==> src/rtl/buzzer_seq_pkg.sv <==
`default_nettype none
// ============================================================================
//  Module   : buzzer_seq_pkg
//  Brief    : Shared constants and FSM encoding for the buzzer note sequencer.
//  Revision : 1.0 - initial release
// ============================================================================
package buzzer_seq_pkg;

    // CPU-side register offsets
    localparam logic [31:0] c_reg_ver  = 32'h00;
    localparam logic [31:0] c_reg_ctrl = 32'h04;
    localparam logic [31:0] c_reg_stat = 32'h08;
    localparam logic [31:0] c_reg_tick = 32'h0C;
    localparam logic [31:0] c_reg_gap  = 32'h10;
    localparam logic [31:0] c_reg_note = 32'h14;
    localparam logic [31:0] c_reg_cmd  = 32'h18;

    // Buzzer-side register offsets
    localparam logic [31:0] c_bz_status    = 32'h04;
    localparam logic [31:0] c_bz_divtar    = 32'h08;
    localparam logic [31:0] c_bz_delay_tar = 32'h0C;
    localparam logic [31:0] c_bz_delay_clr = 32'h14;

    localparam logic [31:0] c_version = 32'h0000_0001;

    localparam int c_div_w = 16;
    localparam int c_dur_w = 16;

    typedef enum logic [3:0] {
        ST_IDLE     = 4'd0,
        ST_INIT_TAR = 4'd1,
        ST_INIT_CLR = 4'd2,
        ST_FETCH    = 4'd3,
        ST_WR_DIV   = 4'd4,
        ST_WR_ON    = 4'd5,
        ST_PLAY     = 4'd6,
        ST_WR_OFF   = 4'd7,
        ST_GAP      = 4'd8,
        ST_STOP     = 4'd9
    } seq_state_e;

endpackage
`default_nettype wire

==> src/rtl/note_table.sv <==
`default_nettype none
// ============================================================================
//  Module   : note_table
//  Brief    : Append-only note storage with asynchronous indexed read.
//  Revision : 1.0 - initial release
// ============================================================================
module note_table #(
    parameter int DEPTH = 16
) (
    input  logic                     clk,
    input  logic                     rst,
    input  logic                     i_push,
    input  logic                     i_clear,
    input  logic [31:0]              i_push_data,
    input  logic [$clog2(DEPTH)-1:0] i_rd_idx,
    output logic [31:0]              o_rd_data,
    output logic [$clog2(DEPTH):0]   o_count,
    output logic                     o_full
);

    localparam int              c_aw   = $clog2(DEPTH);
    localparam logic [c_aw:0]   c_full = (c_aw + 1)'(DEPTH);

    logic [31:0]   r_mem [DEPTH];
    logic [c_aw:0] r_count;
    logic          w_push_ok;

    assign w_push_ok = i_push && (r_count != c_full);

    always_ff @(posedge clk) begin
        if (w_push_ok) begin
            r_mem[r_count[c_aw-1:0]] <= i_push_data;
        end
    end

    always_ff @(posedge clk) begin
        if (rst) begin
            r_count <= '0;
        end else if (i_clear) begin
            r_count <= '0;
        end else if (w_push_ok) begin
            r_count <= r_count + 1'b1;
        end
    end

    assign o_rd_data = r_mem[i_rd_idx];
    assign o_count   = r_count;
    assign o_full    = (r_count == c_full);

endmodule
`default_nettype wire

==> src/rtl/buzzer_melody_seq.sv <==
`default_nettype none
// ============================================================================
//  Module   : buzzer_melody_seq
//  Brief    : CPU-loaded note sequencer that masters the buzzer register port.
//  Revision : 1.0 - initial release
// ============================================================================
module buzzer_melody_seq
    import buzzer_seq_pkg::*;
#(
    parameter int ADDRWIDTH = 5,
    parameter int DEPTH     = 16
) (
    input  logic                 clk,
    input  logic                 rst,
    input  logic                 rd,
    input  logic [ADDRWIDTH-1:0] raddr,
    output logic [31:0]          rdata,
    input  logic                 wr,
    input  logic [ADDRWIDTH-1:0] waddr,
    input  logic [31:0]          wdata,
    output logic                 bz_wr,
    output logic [ADDRWIDTH-1:0] bz_waddr,
    output logic [31:0]          bz_wdata,
    output logic                 done_irq
);

    localparam int c_aw = $clog2(DEPTH);
    localparam int c_cw = c_aw + 1;

    seq_state_e           r_state;
    seq_state_e           w_next;

    logic                 r_run;
    logic                 r_run_q;
    logic                 r_loop;
    logic [31:0]          r_tick;
    logic [15:0]          r_gap;
    logic                 r_done;
    logic                 r_ovf;
    logic [c_cw-1:0]      r_idx;
    logic [c_cw-1:0]      w_idx_next;
    logic [c_div_w-1:0]   r_div;
    logic [c_dur_w-1:0]   r_dur;
    logic [31:0]          r_tick_cnt;
    logic [15:0]          r_unit_cnt;
    logic [31:0]          r_rdata;
    logic                 r_bz_wr;
    logic [ADDRWIDTH-1:0] r_bz_waddr;
    logic [31:0]          r_bz_wdata;
    logic                 r_done_irq;

    logic [31:0]          w_raddr32;
    logic [31:0]          w_waddr32;
    logic                 w_wr_ctrl;
    logic                 w_wr_tick;
    logic                 w_wr_gap;
    logic                 w_wr_note;
    logic                 w_wr_cmd;
    logic                 w_busy;
    logic                 w_run_rise;
    logic                 w_start;
    logic                 w_latch;
    logic                 w_tbl_clear;
    logic [31:0]          w_entry;
    logic [c_dur_w-1:0]   w_entry_dur;
    logic [c_div_w-1:0]   w_entry_div;
    logic [c_cw-1:0]      w_count;
    logic                 w_full;
    logic [31:0]          w_tick_eff;
    logic                 w_timer_last;
    logic                 w_timer_load;
    logic [31:0]          w_stat;
    logic [31:0]          w_rdata;
    logic                 w_bz_wr;
    logic [31:0]          w_bz_addr;
    logic [31:0]          w_bz_data;
    logic                 w_irq;

    // ------------------------------------------------------------------------
    // CPU decode
    // ------------------------------------------------------------------------
    assign w_raddr32 = 32'(raddr);
    assign w_waddr32 = 32'(waddr);
    assign w_wr_ctrl = wr && (w_waddr32 == c_reg_ctrl);
    assign w_wr_tick = wr && (w_waddr32 == c_reg_tick);
    assign w_wr_gap  = wr && (w_waddr32 == c_reg_gap);
    assign w_wr_note = wr && (w_waddr32 == c_reg_note);
    assign w_wr_cmd  = wr && (w_waddr32 == c_reg_cmd);

    assign w_busy      = (r_state != ST_IDLE);
    assign w_run_rise  = r_run && !r_run_q;
    assign w_start     = (r_state == ST_IDLE) && w_run_rise;
    assign w_tbl_clear = w_wr_cmd && wdata[0] && !w_busy;

    note_table #(
        .DEPTH (DEPTH)
    ) u_note_table (
        .clk         (clk),
        .rst         (rst),
        .i_push      (w_wr_note),
        .i_clear     (w_tbl_clear),
        .i_push_data (wdata),
        .i_rd_idx    (r_idx[c_aw-1:0]),
        .o_rd_data   (w_entry),
        .o_count     (w_count),
        .o_full      (w_full)
    );

    assign w_entry_div = w_entry[c_div_w-1:0];
    assign w_entry_dur = w_entry[c_div_w +: c_dur_w];

    // ------------------------------------------------------------------------
    // Duration timing: prescaler of max(TICK,1) cycles feeding a unit counter
    // ------------------------------------------------------------------------
    assign w_tick_eff   = (r_tick == 32'd0) ? 32'd1 : r_tick;
    assign w_timer_last = (r_tick_cnt == 32'd0) && (r_unit_cnt == 16'd1);
    assign w_timer_load = ((w_next == ST_PLAY) && (r_state != ST_PLAY)) ||
                          ((w_next == ST_GAP)  && (r_state != ST_GAP));

    // ------------------------------------------------------------------------
    // Sequencer next-state
    // ------------------------------------------------------------------------
    always_comb begin
        w_next     = r_state;
        w_idx_next = r_idx;
        w_latch    = 1'b0;
        case (r_state)
            ST_IDLE: begin
                if (w_run_rise) begin
                    w_next     = ST_INIT_TAR;
                    w_idx_next = '0;
                end
            end
            ST_INIT_TAR: w_next = r_run ? ST_INIT_CLR : ST_STOP;
            ST_INIT_CLR: w_next = r_run ? ST_FETCH    : ST_STOP;
            ST_FETCH: begin
                if (!r_run) begin
                    w_next = ST_STOP;
                end else if (r_idx == w_count) begin
                    if (r_loop && (w_count != '0)) begin
                        w_idx_next = '0;
                    end else begin
                        w_next = ST_STOP;
                    end
                end else if (w_entry_dur == '0) begin
                    w_idx_next = r_idx + 1'b1;
                end else begin
                    w_latch    = 1'b1;
                    w_idx_next = r_idx + 1'b1;
                    w_next     = ST_WR_DIV;
                end
            end
            ST_WR_DIV: w_next = r_run ? ST_WR_ON : ST_STOP;
            ST_WR_ON:  w_next = r_run ? ST_PLAY  : ST_STOP;
            ST_PLAY: begin
                if (!r_run) begin
                    w_next = ST_STOP;
                end else if (w_timer_last) begin
                    w_next = ST_WR_OFF;
                end
            end
            ST_WR_OFF: begin
                if (!r_run) begin
                    w_next = ST_STOP;
                end else if (r_gap != 16'd0) begin
                    w_next = ST_GAP;
                end else begin
                    w_next = ST_FETCH;
                end
            end
            ST_GAP: begin
                if (!r_run) begin
                    w_next = ST_STOP;
                end else if (w_timer_last) begin
                    w_next = ST_FETCH;
                end
            end
            ST_STOP: w_next = ST_IDLE;
            default: w_next = ST_IDLE;
        endcase
    end

    // Bus writes are launched on entry so they are visible during the state
    // itself; STATUS=1 therefore lands the cycle before PLAY begins.
    always_comb begin
        w_bz_wr   = 1'b0;
        w_bz_addr = 32'd0;
        w_bz_data = 32'd0;
        case (w_next)
            ST_INIT_TAR: begin
                w_bz_wr   = 1'b1;
                w_bz_addr = c_bz_delay_tar;
                w_bz_data = 32'hFFFF_FFFF;
            end
            ST_INIT_CLR: begin
                w_bz_wr   = 1'b1;
                w_bz_addr = c_bz_delay_clr;
                w_bz_data = 32'd1;
            end
            ST_WR_DIV: begin
                w_bz_wr   = 1'b1;
                w_bz_addr = c_bz_divtar;
                w_bz_data = 32'(w_entry_div);
            end
            ST_WR_ON: begin
                w_bz_wr   = 1'b1;
                w_bz_addr = c_bz_status;
                w_bz_data = {31'd0, (r_div != '0)};
            end
            ST_WR_OFF, ST_STOP: begin
                w_bz_wr   = 1'b1;
                w_bz_addr = c_bz_status;
                w_bz_data = 32'd0;
            end
            default: ;
        endcase
    end

    assign w_irq = (w_next == ST_STOP) && (r_state != ST_STOP) && r_run;

    // ------------------------------------------------------------------------
    // State, timers and register file
    // ------------------------------------------------------------------------
    always_ff @(posedge clk) begin
        if (rst) begin
            r_state    <= ST_IDLE;
            r_idx      <= '0;
            r_div      <= '0;
            r_dur      <= '0;
            r_tick_cnt <= 32'd0;
            r_unit_cnt <= 16'd0;
        end else begin
            r_state <= w_next;
            r_idx   <= w_idx_next;
            if (w_latch) begin
                r_div <= w_entry_div;
                r_dur <= w_entry_dur;
            end
            if (w_timer_load) begin
                r_tick_cnt <= w_tick_eff - 32'd1;
                r_unit_cnt <= (w_next == ST_PLAY) ? r_dur : r_gap;
            end else if ((r_state == ST_PLAY) || (r_state == ST_GAP)) begin
                if (r_tick_cnt == 32'd0) begin
                    r_tick_cnt <= w_tick_eff - 32'd1;
                    r_unit_cnt <= r_unit_cnt - 16'd1;
                end else begin
                    r_tick_cnt <= r_tick_cnt - 32'd1;
                end
            end
        end
    end

    always_ff @(posedge clk) begin
        if (rst) begin
            r_run   <= 1'b0;
            r_run_q <= 1'b0;
            r_loop  <= 1'b0;
            r_tick  <= 32'd0;
            r_gap   <= 16'd0;
            r_done  <= 1'b0;
            r_ovf   <= 1'b0;
        end else begin
            r_run_q <= r_run;
            if (w_wr_ctrl) begin
                r_run  <= wdata[0];
                r_loop <= wdata[1];
            end
            if (w_wr_tick) r_tick <= wdata;
            if (w_wr_gap)  r_gap  <= wdata[15:0];
            if (w_wr_cmd && wdata[1]) begin
                r_done <= 1'b0;
                r_ovf  <= 1'b0;
            end
            if (w_start)                r_done <= 1'b0;
            if (w_next == ST_STOP)      r_done <= 1'b1;
            if (w_wr_note && w_full)    r_ovf  <= 1'b1;
        end
    end

    always_comb begin
        w_stat              = 32'd0;
        w_stat[0]           = w_busy;
        w_stat[1]           = r_done;
        w_stat[2]           = r_ovf;
        w_stat[8 +: c_cw]   = w_count;
        w_stat[16 +: c_cw]  = r_idx;
    end

    always_comb begin
        case (w_raddr32)
            c_reg_ver:  w_rdata = c_version;
            c_reg_ctrl: w_rdata = {30'd0, r_loop, r_run};
            c_reg_stat: w_rdata = w_stat;
            c_reg_tick: w_rdata = r_tick;
            c_reg_gap:  w_rdata = {16'd0, r_gap};
            default:    w_rdata = 32'd0;
        endcase
    end

    always_ff @(posedge clk) begin
        if (rst) begin
            r_rdata    <= 32'd0;
            r_bz_wr    <= 1'b0;
            r_bz_waddr <= '0;
            r_bz_wdata <= 32'd0;
            r_done_irq <= 1'b0;
        end else begin
            if (rd) r_rdata <= w_rdata;
            r_bz_wr    <= w_bz_wr;
            r_bz_waddr <= w_bz_addr[ADDRWIDTH-1:0];
            r_bz_wdata <= w_bz_data;
            r_done_irq <= w_irq;
        end
    end

    assign rdata    = r_rdata;
    assign bz_wr    = r_bz_wr;
    assign bz_waddr = r_bz_waddr;
    assign bz_wdata = r_bz_wdata;
    assign done_irq = r_done_irq;

endmodule
`default_nettype wire

==> config.mk <==
export PLATFORM = asap7
export DESIGN_NAME = buzzer_melody_seq
export DESIGN_NICKNAME = d
export VERILOG_FILES = /design/src/rtl/buzzer_seq_pkg.sv /design/src/rtl/note_table.sv /design/src/rtl/buzzer_melody_seq.sv
export SDC_FILE = /design/constraint.sdc
export NUM_CORES = 1
export LEC_CHECK = 0
export ABC_CLOCK_PERIOD_IN_PS = 572
export BUFFER_PORTS_ARGS = -buffer_cell BUFx2_ASAP7_75t_R
export CORE_UTILIZATION = 65
export CORNER = BC
export CTS_CLUSTER_SIZE = 24
export DETAILED_ROUTE_END_ITERATION = 8
export GPL_TIMING_DRIVEN = 0
export PLACE_DENSITY = 0.85
export RECOVER_POWER = 25
export SKIP_LAST_GASP = 1
export SYNTH_ARGS = -nofsm -noshare
export SYNTH_HDL_FRONTEND = slang
export SYNTH_SLANG_ARGS = --single-unit
export TNS_END_PERCENT = 100
==> constraint.sdc <==
# times in ps, capacitances in fF
create_clock -name clk -period 572 [get_ports clk]
set_clock_uncertainty 10 [all_clocks]
set_input_delay 28.6 -clock clk [delete_from_list [all_inputs] [get_ports clk]]
set_output_delay 28.6 -clock clk [all_outputs]
set_load 1 [all_outputs]
== After elaboration in Yosys (flattened, before gate mapping) ==
Memories as Yosys holds them, arrays and structs flattened. A register that Yosys moved wholly into a read port is not among the register bits.
Cells that the tools add are included.
Cells by class
  eq/ne operators: 35
  $add $sub $neg: 5
  reduce and logical (&&, ||, !) cells: 41
  muxes and demuxes: 45
Operators with widths (number)
  $pmux 32 s5: 1
  $mux 32: 4
  $pmux 32 s4: 1
  $logic_not 32->1: 3
  $mux 4: 17
  $mux 16: 4
  $sub 32x1->32 const B: 2
  $pmux 4 s9: 1
  $eq 4x3->1 const B: 8
  $reduce_bool 16->1: 2
  $eq 5x5->1 const B: 5
  $mux 5: 4
  $pmux 5 s4: 1
  $logic_and 1x1->1: 18
  $eq 16x1->1 const B: 1
  $logic_not 16->1: 1
  $sub 16x1->16 const B: 1
  $eq 5x4->1 const B: 3
  $eq 4x2->1 const B: 3
  $eq 4x4->1 const B: 3
  $mux 1: 11
  $add 5x1->5 const B: 2
  $eq 5x3->1 const B: 2
  $pmux 5 s2: 1
  19 further kinds: 27
Word-level totals
  memories kept: 1
  bits in registers: 218
  RAM bits: 512
Memories
  u_note_table.r_mem: depth 16, bits a word 32, rd ports 1, clocked after Yosys merged registers in 1, wr ports 1, line note_table.sv:24  | logic [31:0] r_mem [DEPTH];

== Longest topological paths before layout ==
Gate-level depths: netlist (run 1).
  depth after elaboration: 11
  gate-level depth with buffers: 16
  depth with buffers taken out: 12

== Cells and area by module ==
From an unflattened synthesis (run 1), not the netlist that was laid out.
Second synthesis, totals
  cell total of the unflattened synthesis: 3877
  area total of the unflattened synthesis: 504.832 µm²
By module, submodules not included
  note_table: area an instance 351.028 µm², sequential area each 150.757 µm², instances 1, cells an instance 2699
  buzzer_melody_seq: area an instance 153.804 µm², sequential area each 57.154 µm², instances 1, cells an instance 1178

== Worst setup path after synthesis (run 1) ==
OpenSTA, ideal clock, no wires.
  kind: flip-flop to flip-flop
  from: reg (tool-made name)
  to: reg r_tick_cnt[0]
  buffers on the path: 4
  cell stages (with the launch flop): 15
  slack: 214.8 ps
  arrival time: 332.1 ps
  path through: DFFHQNx1 BUFx6f BUFx2 OA211x2 OA33x2 OA211x2 OR4x1 NOR3x1 OAI22x1 AO21x1 BUFx6f NOR2x2 BUFx6f AO21x1 OA21x2
RTL lines
  end signal: assignment: line buzzer_melody_seq.sv:240  | r_tick_cnt <= w_tick_eff - 32'd1;
  end signal: assignment: line buzzer_melody_seq.sv:244  | r_tick_cnt <= w_tick_eff - 32'd1;
  end signal: assignment: line buzzer_melody_seq.sv:247  | r_tick_cnt <= r_tick_cnt - 32'd1;
  end: declaration: line buzzer_melody_seq.sv:44  | logic [31:0] r_tick_cnt;

==> results.json, run 1 <==
{
  "run_status": "finished, final reports clean",
  "worstMarginPinSlew_ps": 77.0,
  "clk_transition_reported_paths_ps": 20,
  "crit_path_cell_trace": "INVx2 -> BUFx3 -> BUFx2 -> AO21x1 -> AO22x1 -> NOR2x1 -> OR5x1 -> AO22x1 -> NOR3x1 -> OAI22x1 -> AO21x1 -> BUFx6f -> NOR2x2 -> BUFx6f -> AO21x1 -> OA21x2",
  "worstHoldEndpoint": "u_note_table.r_mem[8][13]$_DFFE_PP_",
  "avgSynthCellArea_um2": 0.128,
  "wire_per_inst_um": 2.94,
  "crit_required_ps": 626,
  "crit_type": "reg2reg",
  "design.core.area_um2": 766,
  "critPathMaxFanout": 10,
  "cpPeakStageDelay_ps": 56,
  "count_of_cells_along_the_worst_register_to_register_path": 16,
  "die_area_um2": 892,
  "cp_slowest_cell": "DFFHQNx1_ASAP7_75t_R",
  "cts_repair_resize_count": 0,
  "critPathLaunchType": "flop",
  "cts-root-to-sink-buffers": 3,
  "root_cell_of_the_clock_tree": "BUFx8_ASAP7_75t_R",
  "first_pass_grt_wire_length_um": 19100,
  "tritoncts_clock_tree": "done",
  "rrSetupSlack_ps": 147,
  "holdPathStages": 4,
  "yosys_most_used_dff": "DFFHQNx1_ASAP7_75t_R",
  "dpl_cell_area_um2": 519,
  "slew_limit_fails": 0,
  "ys_seq_elements": 717,
  "critical_path.most_common_cell": "AO21x1_ASAP7_75t_R",
  "cells_after_synthesis": 3955,
  "stdcell_area_um2": 541,
  "max_freq_mhz": 2350,
  "ant_nets": 0,
  "synth-warning-count": 1,
  "drt_iter0_drc": 902,
  "vias_per_cell": 8.47,
  "mostFrequentLayoutCells": "NAND2x1_ASAP7_75t_R (750), DFFHQNx1_ASAP7_75t_R (717), OA21x2_ASAP7_75t_R (558), BUFx2_ASAP7_75t_R (547), OA211x2_ASAP7_75t_R (301)",
  "area_of_the_multi_input_gates_um2": 255,
  "area_growth_pct": 7.13,
  "io-pin-count": 117,
  "global_route.overflow_total": 0,
  "crit_arrival_ps": 479,
  "mostFrequentLayoutCell": "NAND2x1_ASAP7_75t_R",
  "dp_hpwl_um": 9390,
  "global_placer_s_final_weighted_congestion": 0.649,
  "rows": 102,
  "synth_comb_area_leader": "compound AO/OA/AOI/OAI gates",
  "route.vias.total": 37800,
  "yosys.area_share.simple_pct": 21.6,
  "die_w_um": 29.9,
  "start_util_pct": 65.9,
  "fraction_of_final_layout_cells_sized_beyond_drive_strength_1_pct": 40.7,
  "async_reset_ff_share_pct": 0,
  "timing.final.setup_violations": 0,
  "number_of_nets_at_the_end_of_the_flow": 4234,
  "final-seq-area_um2": 209,
  "finalWorstPathRequiredPeriod_ps": 425,
  "fin_tns_setup_ps": 0,
  "yosys.area_share.adder_pct": 0,
  "n_fill_cell": 3939,
  "critPathCaptureType": "flop",
  "worst_hold_path_type": "in2reg",
  "count_of_unique_library_cells_instantiated_by_yosys": 37,
  "xor_and_xnor_fraction_of_the_mapped_netlist_area_pct": 1.97,
  "cts_buffers": 37,
  "unrepaired_setup_endpoints_after_global_routing": "no",
  "firstDrtPassIters": 4,
  "grt_pass1_vias": 32500,
  "maximum_number_of_pins_on_one_net_before_global_route_repair": 25,
  "power_density_nw_per_um2": 8460,
  "cts_setup_buffers": 0,
  "n_antenna_cell": 0,
  "finalCritPeriodShare_pct": 74.3,
  "mappedNetlistArea_um2": 505,
  "max_cap_viol_count": 0,
  "timing.rr.end": "r_tick_cnt[0]$_SDFFE_PP0P_",
  "timing.final.hold_violations": 0,
  "place.port_buffers": 90,
  "min_from": "wdata[13]",
  "tritoncts_num_sinks": 717,
  "timing.max_slew.rel_slack_pct": 76.0,
  "drt_wl_total_um": 13100,
  "worst_skew_pair.late_latency_ps": 75,
  "cts_max_level": 2,
  "die-height_um": 29.9,
  "power_leakage_uw": 0.397,
  "groute.usage.overall_pct": 17.1,
  "worst_vdd_rail_ir_drop_uv": 5400,
  "drc": 0,
  "seq_area_frac_synth_pct": 41.4,
  "synth_compound_area_share_pct": 26.9
}
[how the worst max path moves through the flow]
stage,startpoint,end,slack [ps],depth (start not counted)
6_report,flop,r_tick_cnt[0]$_SDFFE_PP0P_,147,16
2_1_floorplan,flop,r_tick_cnt[0]$_SDFFE_PP0P_,215,14
4_1_cts,flop,r_tick_cnt[0]$_SDFFE_PP0P_,161,14
3_3_place_gp,flop,r_tick_cnt[0]$_SDFFE_PP0P_,159,14
3_5_place_dp,flop,r_tick_cnt[0]$_SDFFE_PP0P_,160,14
5_1_grt,flop,r_tick_cnt[0]$_SDFFE_PP0P_,143,16
[cells in the mapped netlist (11+ instances only)]
cell | number | area [µm²]
AND2x2_ASAP7_75t_R | 126 | 11.0
AND3x1_ASAP7_75t_R | 76 | 6.65
AND4x1_ASAP7_75t_R | 33 | 3.37
AO21x1_ASAP7_75t_R | 256 | 22.4
AO22x1_ASAP7_75t_R | 35 | 4.59
AO32x1_ASAP7_75t_R | 11 | 1.28
AOI211x1_ASAP7_75t_R | 18 | 3.15
AOI21x1_ASAP7_75t_R | 34 | 3.97
BUFx2_ASAP7_75t_R | 344 | 25.1
BUFx3_ASAP7_75t_R | 12 | 1.05
DFFHQNx1_ASAP7_75t_R | 717 | 209
INVx1_ASAP7_75t_R | 297 | 13.0
NAND2x1_ASAP7_75t_R | 750 | 65.6
NOR2x1_ASAP7_75t_R | 103 | 9.01
OA211x2_ASAP7_75t_R | 301 | 35.1
OA21x2_ASAP7_75t_R | 558 | 56.9
OAI21x1_ASAP7_75t_R | 36 | 4.20
OR2x2_ASAP7_75t_R | 25 | 2.19
OR3x1_ASAP7_75t_R | 85 | 7.44
OR4x1_ASAP7_75t_R | 15 | 1.53
XNOR2x2_ASAP7_75t_R | 41 | 6.58
XOR2x2_ASAP7_75t_R | 21 | 3.37
[logic make-up (layout without fill, tap and decap cells)]
kind of cell	count (synthesis)	in the layout
buffers and inverters	666	920
AND/OR/NAND/NOR	1232	1232
XOR/XNOR	62	62
flip-flops	717	717
AO/OA/AOI/OAI	1277	1277
other	1	2
[critical path, delay by kind of cell, from the launching register on]
family	cells	cell delay (ps)
AOI/OAI and AO/OA	7	140
buffers and inverters	5	107
and+or+nand+nor	4	82
DFF	1	56
[routing by layer]
metal  GRT usage, %  routed length (µm)  part of all wire, %  vias up
M6                0                   2                0.015        2
M3             35.1                6320                   48     3269
M4             5.06                2120                   16      304
M5             2.58                 302                  2.3        8
M7                0                   2                0.015        -
M1                -                   -                    -    13700
M2             40.6                4360                   33    20600
[final cells by class]
type | instances | share of cell area (%)
repair buffers | 193 | 2.60
multi-input cells | 2571 | 47.1
plain buffers | 368 | 5.16
inverters | 298 | 2.41
clock inverters | 2 | 0.0270
clock buffers | 59 | 2.64
well taps | 256 | 1.38
flip-flops and latches | 717 | 38.6
tie cells | 2 | 0.0162
[what timing repair did]
action / 4_1_cts / 5_1_grt
endpoints found under the hold margin: 413 / 0
hold buffers: 103 / 0
setup endpoints to repair: 0 / 0
[power breakdown]
part	leakage [µW]	switching, µW	total, µW	internal (µW)
Combinational	0.283	583	1160	578
Clock	0.0140	655	1340	690
Sequential	0.0998	65.4	2070	2000
Total	0.397	1300	4580	3270
[sequential cells by signal (all words and copies together) (netlist names), 3 cells and up, named ones only]
| name | cells |
|---|---|
| u_note_table.r_mem | 512 |
| r_tick | 32 |
| r_tick_cnt | 32 |
| rdata | 32 |
| bz_wdata | 17 |
| r_div | 16 |
| r_dur | 16 |
| r_gap | 16 |
| r_unit_cnt | 16 |
| r_idx | 5 |
| u_note_table.o_count | 5 |
| r_state | 4 |
| bz_waddr | 3 |
[through the flow]
| step | total power [µW] | hold slack [ps] | worst slack [ps] | instances | utilization [%] |
|---|---|---|---|---|---|
| final | 4580 | 1.49 | 147 | 4466 | 70.6 |
| after global routing | 4640 | 0.638 | 143 | 4466 | 70.6 |
| after CTS | 4550 | 0.0446 | 161 | 4466 | 70.6 |
| after detailed placement | 3260 | 26.3 | 160 | 4302 | 67.8 |
| after global placement | 3250 | 25.8 | 159 | 4302 | 67.8 |
| after floorplan | 3110 | 24.2 | 215 | 3956 | - |
(Power assumes the default switching activity.)
==> run 2, diff against run 1 <==
ABC_AREA = 1   (was not set)
ABC_CLOCK_PERIOD_IN_PS = 440   (was 572)
CORE_UTILIZATION = 63   (was 65)
PLACE_DENSITY = 0.83   (was 0.85)
clock period = 440 ps   (was 572 ps; I/O delays follow)
==> results.json, run 2 <==
{
  "ant_nets": 0,
  "vias_per_cell": 8.36,
  "power_density_nw_per_um2": 12400,
  "grt-busiest-layer": "M2",
  "tritoncts_clock_tree": "done",
  "async_reset_ff_share_pct": 0,
  "ys_seq_elements": 717,
  "crit_required_ps": 494,
  "count_of_cells_along_the_worst_register_to_register_path": 22,
  "n_antenna_cell": 0,
  "synth.largest_area_cell": "DFFHQNx1_ASAP7_75t_R",
  "worst_hold_path_type": "in2reg",
  "yosys_most_used_dff": "DFFHQNx1_ASAP7_75t_R",
  "min_from": "wdata[18]",
  "avgSynthCellArea_um2": 0.125,
  "firstDrtPassIters": 4,
  "finalCritPeriodShare_pct": 99.6,
  "slew_limit_fails": 0,
  "n_fill_cell": 4269,
  "maximum_number_of_pins_on_one_net_before_global_route_repair": 25,
  "cts-root-to-sink-buffers": 3,
  "power_leakage_uw": 0.400,
  "max_cap_viol_count": 0,
  "dp_hpwl_um": 10700,
  "tritoncts_num_sinks": 717,
  "groute.layer.m3.usage_pct": 36.2,
  "global_placer_s_final_weighted_congestion": 0.650,
  "finalWorstPathRequiredPeriod_ps": 438,
  "holdPathStages": 6,
  "die_w_um": 30.9,
  "cp_slowest_cell": "DFFHQNx1_ASAP7_75t_R",
  "clk_transition_reported_paths_ps": 15,
  "mostFrequentLayoutCell": "DFFHQNx1_ASAP7_75t_R",
  "critPathCaptureType": "flop",
  "final-seq-area_um2": 209,
  "cts_buffers": 38,
  "max_freq_mhz": 2280,
  "start_util_pct": 63.8,
  "mostFrequentLayoutCells": "DFFHQNx1_ASAP7_75t_R (717), AO21x1_ASAP7_75t_R (646), BUFx2_ASAP7_75t_R (570), NAND2x1_ASAP7_75t_R (520), NOR2x1_ASAP7_75t_R (441)",
  "cells_after_synthesis": 4215,
  "run_status": "finished, final reports clean",
  "fraction_of_final_layout_cells_sized_beyond_drive_strength_1_pct": 28.1,
  "global_route.usage.m2_pct": 41.9,
  "synth-warning-count": 1,
  "worst_skew_pair.late_latency_ps": 76,
  "ys_top_cells_by_area": "DFFHQNx1_ASAP7_75t_R (40%), AO21x1_ASAP7_75t_R (11%), NAND2x1_ASAP7_75t_R (8.6%)",
  "first_pass_grt_wire_length_um": 21000,
  "timing.rr.end": "r_tick_cnt[4]$_SDFFE_PP0P_",
  "critPathLaunchType": "flop",
  "area_growth_pct": 8.23,
  "crit_buf_inv": 6,
  "design.core.area_um2": 825,
  "crit_type": "reg2reg",
  "worstHoldEndpoint": "u_note_table.r_mem[9][18]$_DFFE_PP_",
  "wire_per_inst_um": 3.08,
  "number_of_nets_at_the_end_of_the_flow": 4561,
  "global_route.overflow_total": 0,
  "crit_path_cell_trace": "BUFx3 -> INVx2 -> BUFx3 -> BUFx3 -> AO21x1 -> NOR2x1 -> OAI21x1 -> NOR2x1 -> NOR2x1 -> NAND2x1 -> NOR2x1 -> NAND2x1 -> OAI21x1 -> AOI21x1 -> OAI21x1 -> NOR2x1 -> AOI21x1 -> BUFx3 -> BUFx3 -> NAND3x1 -> NAND2x1 -> AOI21x1",
  "cpPeakStageDelay_ps": 42,
  "largest_reg_flops": 512,
  "worst_vdd_rail_ir_drop_uv": 8450,
  "cp_top_family": "buffers and inverters",
  "die-height_um": 30.9,
  "route.vias.total": 40200,
  "rows": 106,
  "root_cell_of_the_clock_tree": "BUFx8_ASAP7_75t_R",
  "timing.max_slew.rel_slack_pct": 68.3,
  "die_area_um2": 955,
  "critPathMaxFanout": 10,
  "drt_iter0_drc": 970,
  "netlist.area_leader.share_pct": 39.7,
  "grt_pass1_vias": 34100,
  "mappedNetlistArea_um2": 527,
  "globalRoutem4Util_pct": 6.74,
  "crit_arrival_ps": 492,
  "io-pin-count": 117,
  "hold_ws_ps": 4.19,
  "seq_area_frac_synth_pct": 39.7,
  "timing.final.hold_violations": 0,
  "timing.final.setup_violations": 0,
  "synthMostInstantiatedCell": "DFFHQNx1_ASAP7_75t_R",
  "worstMarginPinSlew_ps": 101,
  "cts_max_level": 2,
  "rrSetupSlack_ps": 2,
  "unrepaired_setup_endpoints_after_global_routing": "yes",
  "area_of_the_multi_input_gates_um2": 276,
  "drt_wl_total_um": 14800,
  "utilization_of_the_core_after_routing_pct": 69.1,
  "count_of_unique_library_cells_instantiated_by_yosys": 35,
  "groute.usage.overall_pct": 18.0,
  "drc": 0,
  "place.port_buffers": 97,
  "most_frequent_cells_after_synthesis": "DFFHQNx1_ASAP7_75t_R (717), AO21x1_ASAP7_75t_R (646), NAND2x1_ASAP7_75t_R (520)"
}
[run 2: changes by cell type in the layout (fill, tap and decap cells not counted), sizes merged, moves of 83 or more]
cell   before  now
AO21      256  646
NOR2      104  441
OA21      558  307
NAND2     750  520
OA211     301   86
OAI21      36  213
AOI21      34  132
OR3        85    2
[run 2: cell type report]
| type | count | area share (%) |
|---|---|---|
| clock inverters | 5 | 0.120 |
| multi-input cells | 2806 | 48.5 |
| well taps | 266 | 1.36 |
| tie cells | 2 | 0.0153 |
| repair buffers | 259 | 3.34 |
| clock buffers | 60 | 2.74 |
| plain buffers | 357 | 4.68 |
| inverters | 334 | 2.57 |
| flip-flops and latches | 717 | 36.7 |
[run 2: power by group]
part	leakage, µW	total (µW)	internal, µW	switching (µW)
combinational	0.284	2440	1130	1310
sequential	0.101	2730	2630	98.3
clock	0.0158	1890	995	892
[run 2: worst register-to-register path, delay by kind of cell, from the launching register on]
family | cells | stage delay [ps]
simple gates | 9 | 125
flops | 1 | 42
buf+inv | 6 | 146
compound gates | 7 | 107
[run 2: logic make-up (layout without fill, tap and decap cells)]
group                     Yosys count  after routing  synth area share, %
AOI/OAI and AO/OA                1462           1462                 28.5
xor gates and xnor gates           69             69                 2.10
buffers and inverters             691           1015                 7.80
DFF                               717            717                 39.7
other                               1              2              0.00831
and+or+nand+nor                  1275           1275                 21.9
[run 2: stage by stage]
step           setup TNS, ps  cell area [µm²]  cells  setup slack [ps]  power, µW
2_1_floorplan              0              527   4216              59.9       4960
3_3_place_gp           -43.1              541   4579             -5.01       5160
3_5_place_dp            -114              541   4579             -6.03       5180
4_1_cts               -0.365              569   4797            -0.365       7000
5_1_grt                -66.8              570   4806             -5.48       7180
6_report                   0              570   4806              1.59       7060
[run 2: repair_timing]
| action | in CTS | in global routing |
|---|---|---|
| cloned | 0 | 0 |
| pin swaps | 0 | 2 |
| setup endpoints to repair | 14 | 70 |
| gates resized for setup | 3 | 13 |
| setup buffers | 0 | 9 |
| endpoints found under the hold margin | 580 | 0 |
| hold buffers | 153 | 0 |
[run 2: worst max path at each step]
| stage | slack [ps] | start | end | depth (start not counted) |
|---|---|---|---|---|
| detailed placement | -6 | flop | r_tick_cnt[23]$_SDFFE_PP0P_ | 21 |
| finish | 2 | flop | r_tick_cnt[4]$_SDFFE_PP0P_ | 22 |
| global route | -5 | flop | r_tick_cnt[12]$_SDFFE_PP0P_ | 22 |
| global placement | -5 | flop | r_tick_cnt[23]$_SDFFE_PP0P_ | 21 |
| CTS | -0.4 | flop | r_tick_cnt[1]$_SDFFE_PP0P_ | 19 |
| floorplan | 60 | flop | r_unit_cnt[7]$_SDFFE_PP0P_ | 21 |
[run 2: routing by layer]
metal	wire [µm]	part of all wire, %	vias up
M6	43	0.29	0
M3	7010	47	3743
M7	0	0	-
M5	351	2.4	25
M4	2580	17	339
M2	4820	33	21600
M1	-	-	14500
==> run 3, diff against run 2 <==
CELL_PAD_IN_SITES_DETAIL_PLACEMENT = 1   (was not set)
CELL_PAD_IN_SITES_GLOBAL_PLACEMENT = 1   (was not set)
CORE_UTILIZATION = 50   (was 63)
PLACE_DENSITY = not set   (was 0.83)
PLACE_DENSITY_LB_ADDON = 0.1   (was not set)
==> results.json, run 3 (synthesis results as in run 2) <==
{
  "n_fill_cell": 7558,
  "critPathCaptureType": "flop",
  "crit_type": "reg2reg",
  "cts-root-to-sink-buffers": 3,
  "worst_vdd_rail_ir_drop_uv": 11300,
  "drc": 0,
  "min_from": "wdata[13]",
  "timing.final.setup_violations": 0,
  "area_of_the_multi_input_gates_um2": 277,
  "holdPathStages": 5,
  "tritoncts_clock_tree": "done",
  "place.port_buffers": 97,
  "fraction_of_final_layout_cells_sized_beyond_drive_strength_1_pct": 28.6,
  "wire_per_inst_um": 3.46,
  "worstMarginPinSlew_ps": 100,
  "power_leakage_uw": 0.405,
  "timing.rr.end": "r_unit_cnt[10]$_SDFFE_PP0P_",
  "largest_reg_flops": 512,
  "swShare_pct": 32.5,
  "rows": 119,
  "final-seq-area_um2": 209,
  "totalPowerFinal_uw": 7180,
  "rrSetupSlack_ps": 5,
  "cts_buffers": 39,
  "mostFrequentLayoutCell": "DFFHQNx1_ASAP7_75t_R",
  "root_cell_of_the_clock_tree": "BUFx8_ASAP7_75t_R",
  "timing.final.hold_violations": 0,
  "vias_per_cell": 8.26,
  "clk_transition_reported_paths_ps": 18,
  "critPathMaxFanout": 10,
  "firstDrtPassIters": 5,
  "grt_pass1_vias": 35300,
  "worst_hold_path_type": "in2reg",
  "die_area_um2": 1190,
  "global_route.overflow_total": 0,
  "n_antenna_cell": 0,
  "drt_iter0_drc": 828,
  "start_util_pct": 50.6,
  "area_growth_pct": 9.13,
  "cts_max_level": 2,
  "count_of_cells_along_the_worst_register_to_register_path": 23,
  "ant_nets": 0,
  "finalWorstSetupSlack_ps": 5.17,
  "tritoncts_num_sinks": 717,
  "post_route_non_filler_standard_cell_count": 4864,
  "part_of_the_power_in_combinational_logic_pct": 34.2,
  "timing.max_slew.rel_slack_pct": 68.7,
  "crit_required_ps": 497,
  "first_pass_grt_wire_length_um": 23400,
  "max_cap_viol_count": 0,
  "maximum_number_of_pins_on_one_net_before_global_route_repair": 25,
  "fin_tns_setup_ps": 0,
  "placedCellCount": 4611,
  "drt_wl_total_um": 16800,
  "route.vias.total": 40200,
  "dp_hpwl_um": 12100,
  "p_sw_uw": 2330,
  "clockPowerShare_pct": 27.8,
  "place_worst_setup_slack_ps": -33.5,
  "number_of_nets_at_the_end_of_the_flow": 4585,
  "die-height_um": 34.5,
  "worst_skew_pair.late_latency_ps": 81,
  "crit_arrival_ps": 491,
  "finalCritPeriodShare_pct": 98.8,
  "mostFrequentLayoutCells": "DFFHQNx1_ASAP7_75t_R (717), AO21x1_ASAP7_75t_R (646), BUFx2_ASAP7_75t_R (584), NAND2x1_ASAP7_75t_R (520), NOR2x1_ASAP7_75t_R (439)",
  "power_density_nw_per_um2": 12500,
  "design.core.area_um2": 1040,
  "seq_power_share_pct": 38.0,
  "critPathLaunchType": "flop",
  "finalWorstPathRequiredPeriod_ps": 435,
  "hold_ws_ps": 6.18,
  "slew_limit_fails": 0,
  "internal_power_uw": 4850,
  "die_w_um": 34.5,
  "max_freq_mhz": 2300,
  "io-pin-count": 117,
  "run_status": "finished, final reports clean",
  "global_placer_s_final_weighted_congestion": 0.627,
  "worstHoldEndpoint": "u_note_table.r_mem[14][13]$_DFFE_PP_",
  "groute.usage.overall_pct": 16.5
}
run 3: changes by cell type in the layout (fill, tap and decap cells not counted), sizes merged:
| cell | delta |
|---|---|
| INV | +3 |
| CKINVDC | -1 |
| BUF | +24 |
run 3: area by class of cell:
type | count | area share [%]
tie | 2 | 0.0152
inverter | 334 | 2.55
tap | 298 | 1.51
buffer | 357 | 4.80
clock inverter | 7 | 0.104
timing repair buffer | 282 | 3.61
multi-input combinational | 2806 | 48.1
clock buffer | 61 | 2.91
sequential | 717 | 36.4
run 3: power groups by stage:
stage               registers (µW)  clock network, µW  logic [µW]
floorplan                     2800                  0        2160
global placement              2810                  0        2370
detailed placement            2820                  0        2380
CTS                           2730               1990        2440
global route                  2730               2060        2550
finish                        2730               2000        2450
run 3: per-layer routing:
metal | wire (µm) | GRT usage, % | vias to the layer above
M1 | - | - | 14500
M2 | 6380 | 39.3 | 22900
M3 | 8110 | 34.0 | 2543
M4 | 1960 | 4.49 | 279
M5 | 369 | 2.61 | 6
M6 | 6 | 0 | 2
M7 | 8 | 0 | -
run 3: timing repair:
action | in CTS | in global routing
gates resized for setup | 18 | 36
hold buffers | 176 | 0
setup buffers | 6 | 3
setup endpoints to repair | 46 | 72
endpoints found under the hold margin | 599 | 0
pin swaps | 1 | 9
run 3: worst max-delay path by stage:
stage                                        to  depth (start not counted)
floorplan            r_unit_cnt[7]$_SDFFE_PP0P_                         21
global placement    r_tick_cnt[31]$_SDFFE_PP0P_                         19
detailed placement  r_tick_cnt[31]$_SDFFE_PP0P_                         19
CTS                  r_tick_cnt[8]$_SDFFE_PP0P_                         21
global route         r_tick_cnt[3]$_SDFFE_PP0P_                         22
finish              r_unit_cnt[10]$_SDFFE_PP0P_                         23
run 3: through the flow:
step                util, %  area (µm²)
floorplan                 -         527
global placement       52.1         542
detailed placement     52.1         542
CTS                    55.1         573
global route           55.2         575
finish                 55.2         575
run 3: critical path, cell delays in order, from the launching register on:
cell and delay [ps]:
DFFHQNx1_ASAP7_75t_R 46, BUFx6f_ASAP7_75t_R 20, INVx2_ASAP7_75t_R 6, BUFx2_ASAP7_75t_R 29
BUFx3_ASAP7_75t_R 32, NAND2x1_ASAP7_75t_R 16, AOI21x1_ASAP7_75t_R 11, AOI21x1_ASAP7_75t_R 14
NAND2x1_ASAP7_75t_R 10, NAND2x1_ASAP7_75t_R 12, NOR2x1_ASAP7_75t_R 12, NAND2x1_ASAP7_75t_R 11
NOR2x1_ASAP7_75t_R 14, AOI21x1_ASAP7_75t_R 21, OAI21x1_ASAP7_75t_R 11, AOI21x1_ASAP7_75t_R 16
BUFx6f_ASAP7_75t_R 16, NAND2x1_ASAP7_75t_R 14, BUFx3_ASAP7_75t_R 28, NOR2x1_ASAP7_75t_R 13
NOR2x1_ASAP7_75t_R 12, NAND2x1_ASAP7_75t_R 12, AOI21x1_ASAP7_75t_R 11, NOR2x1_ASAP7_75t_R 8
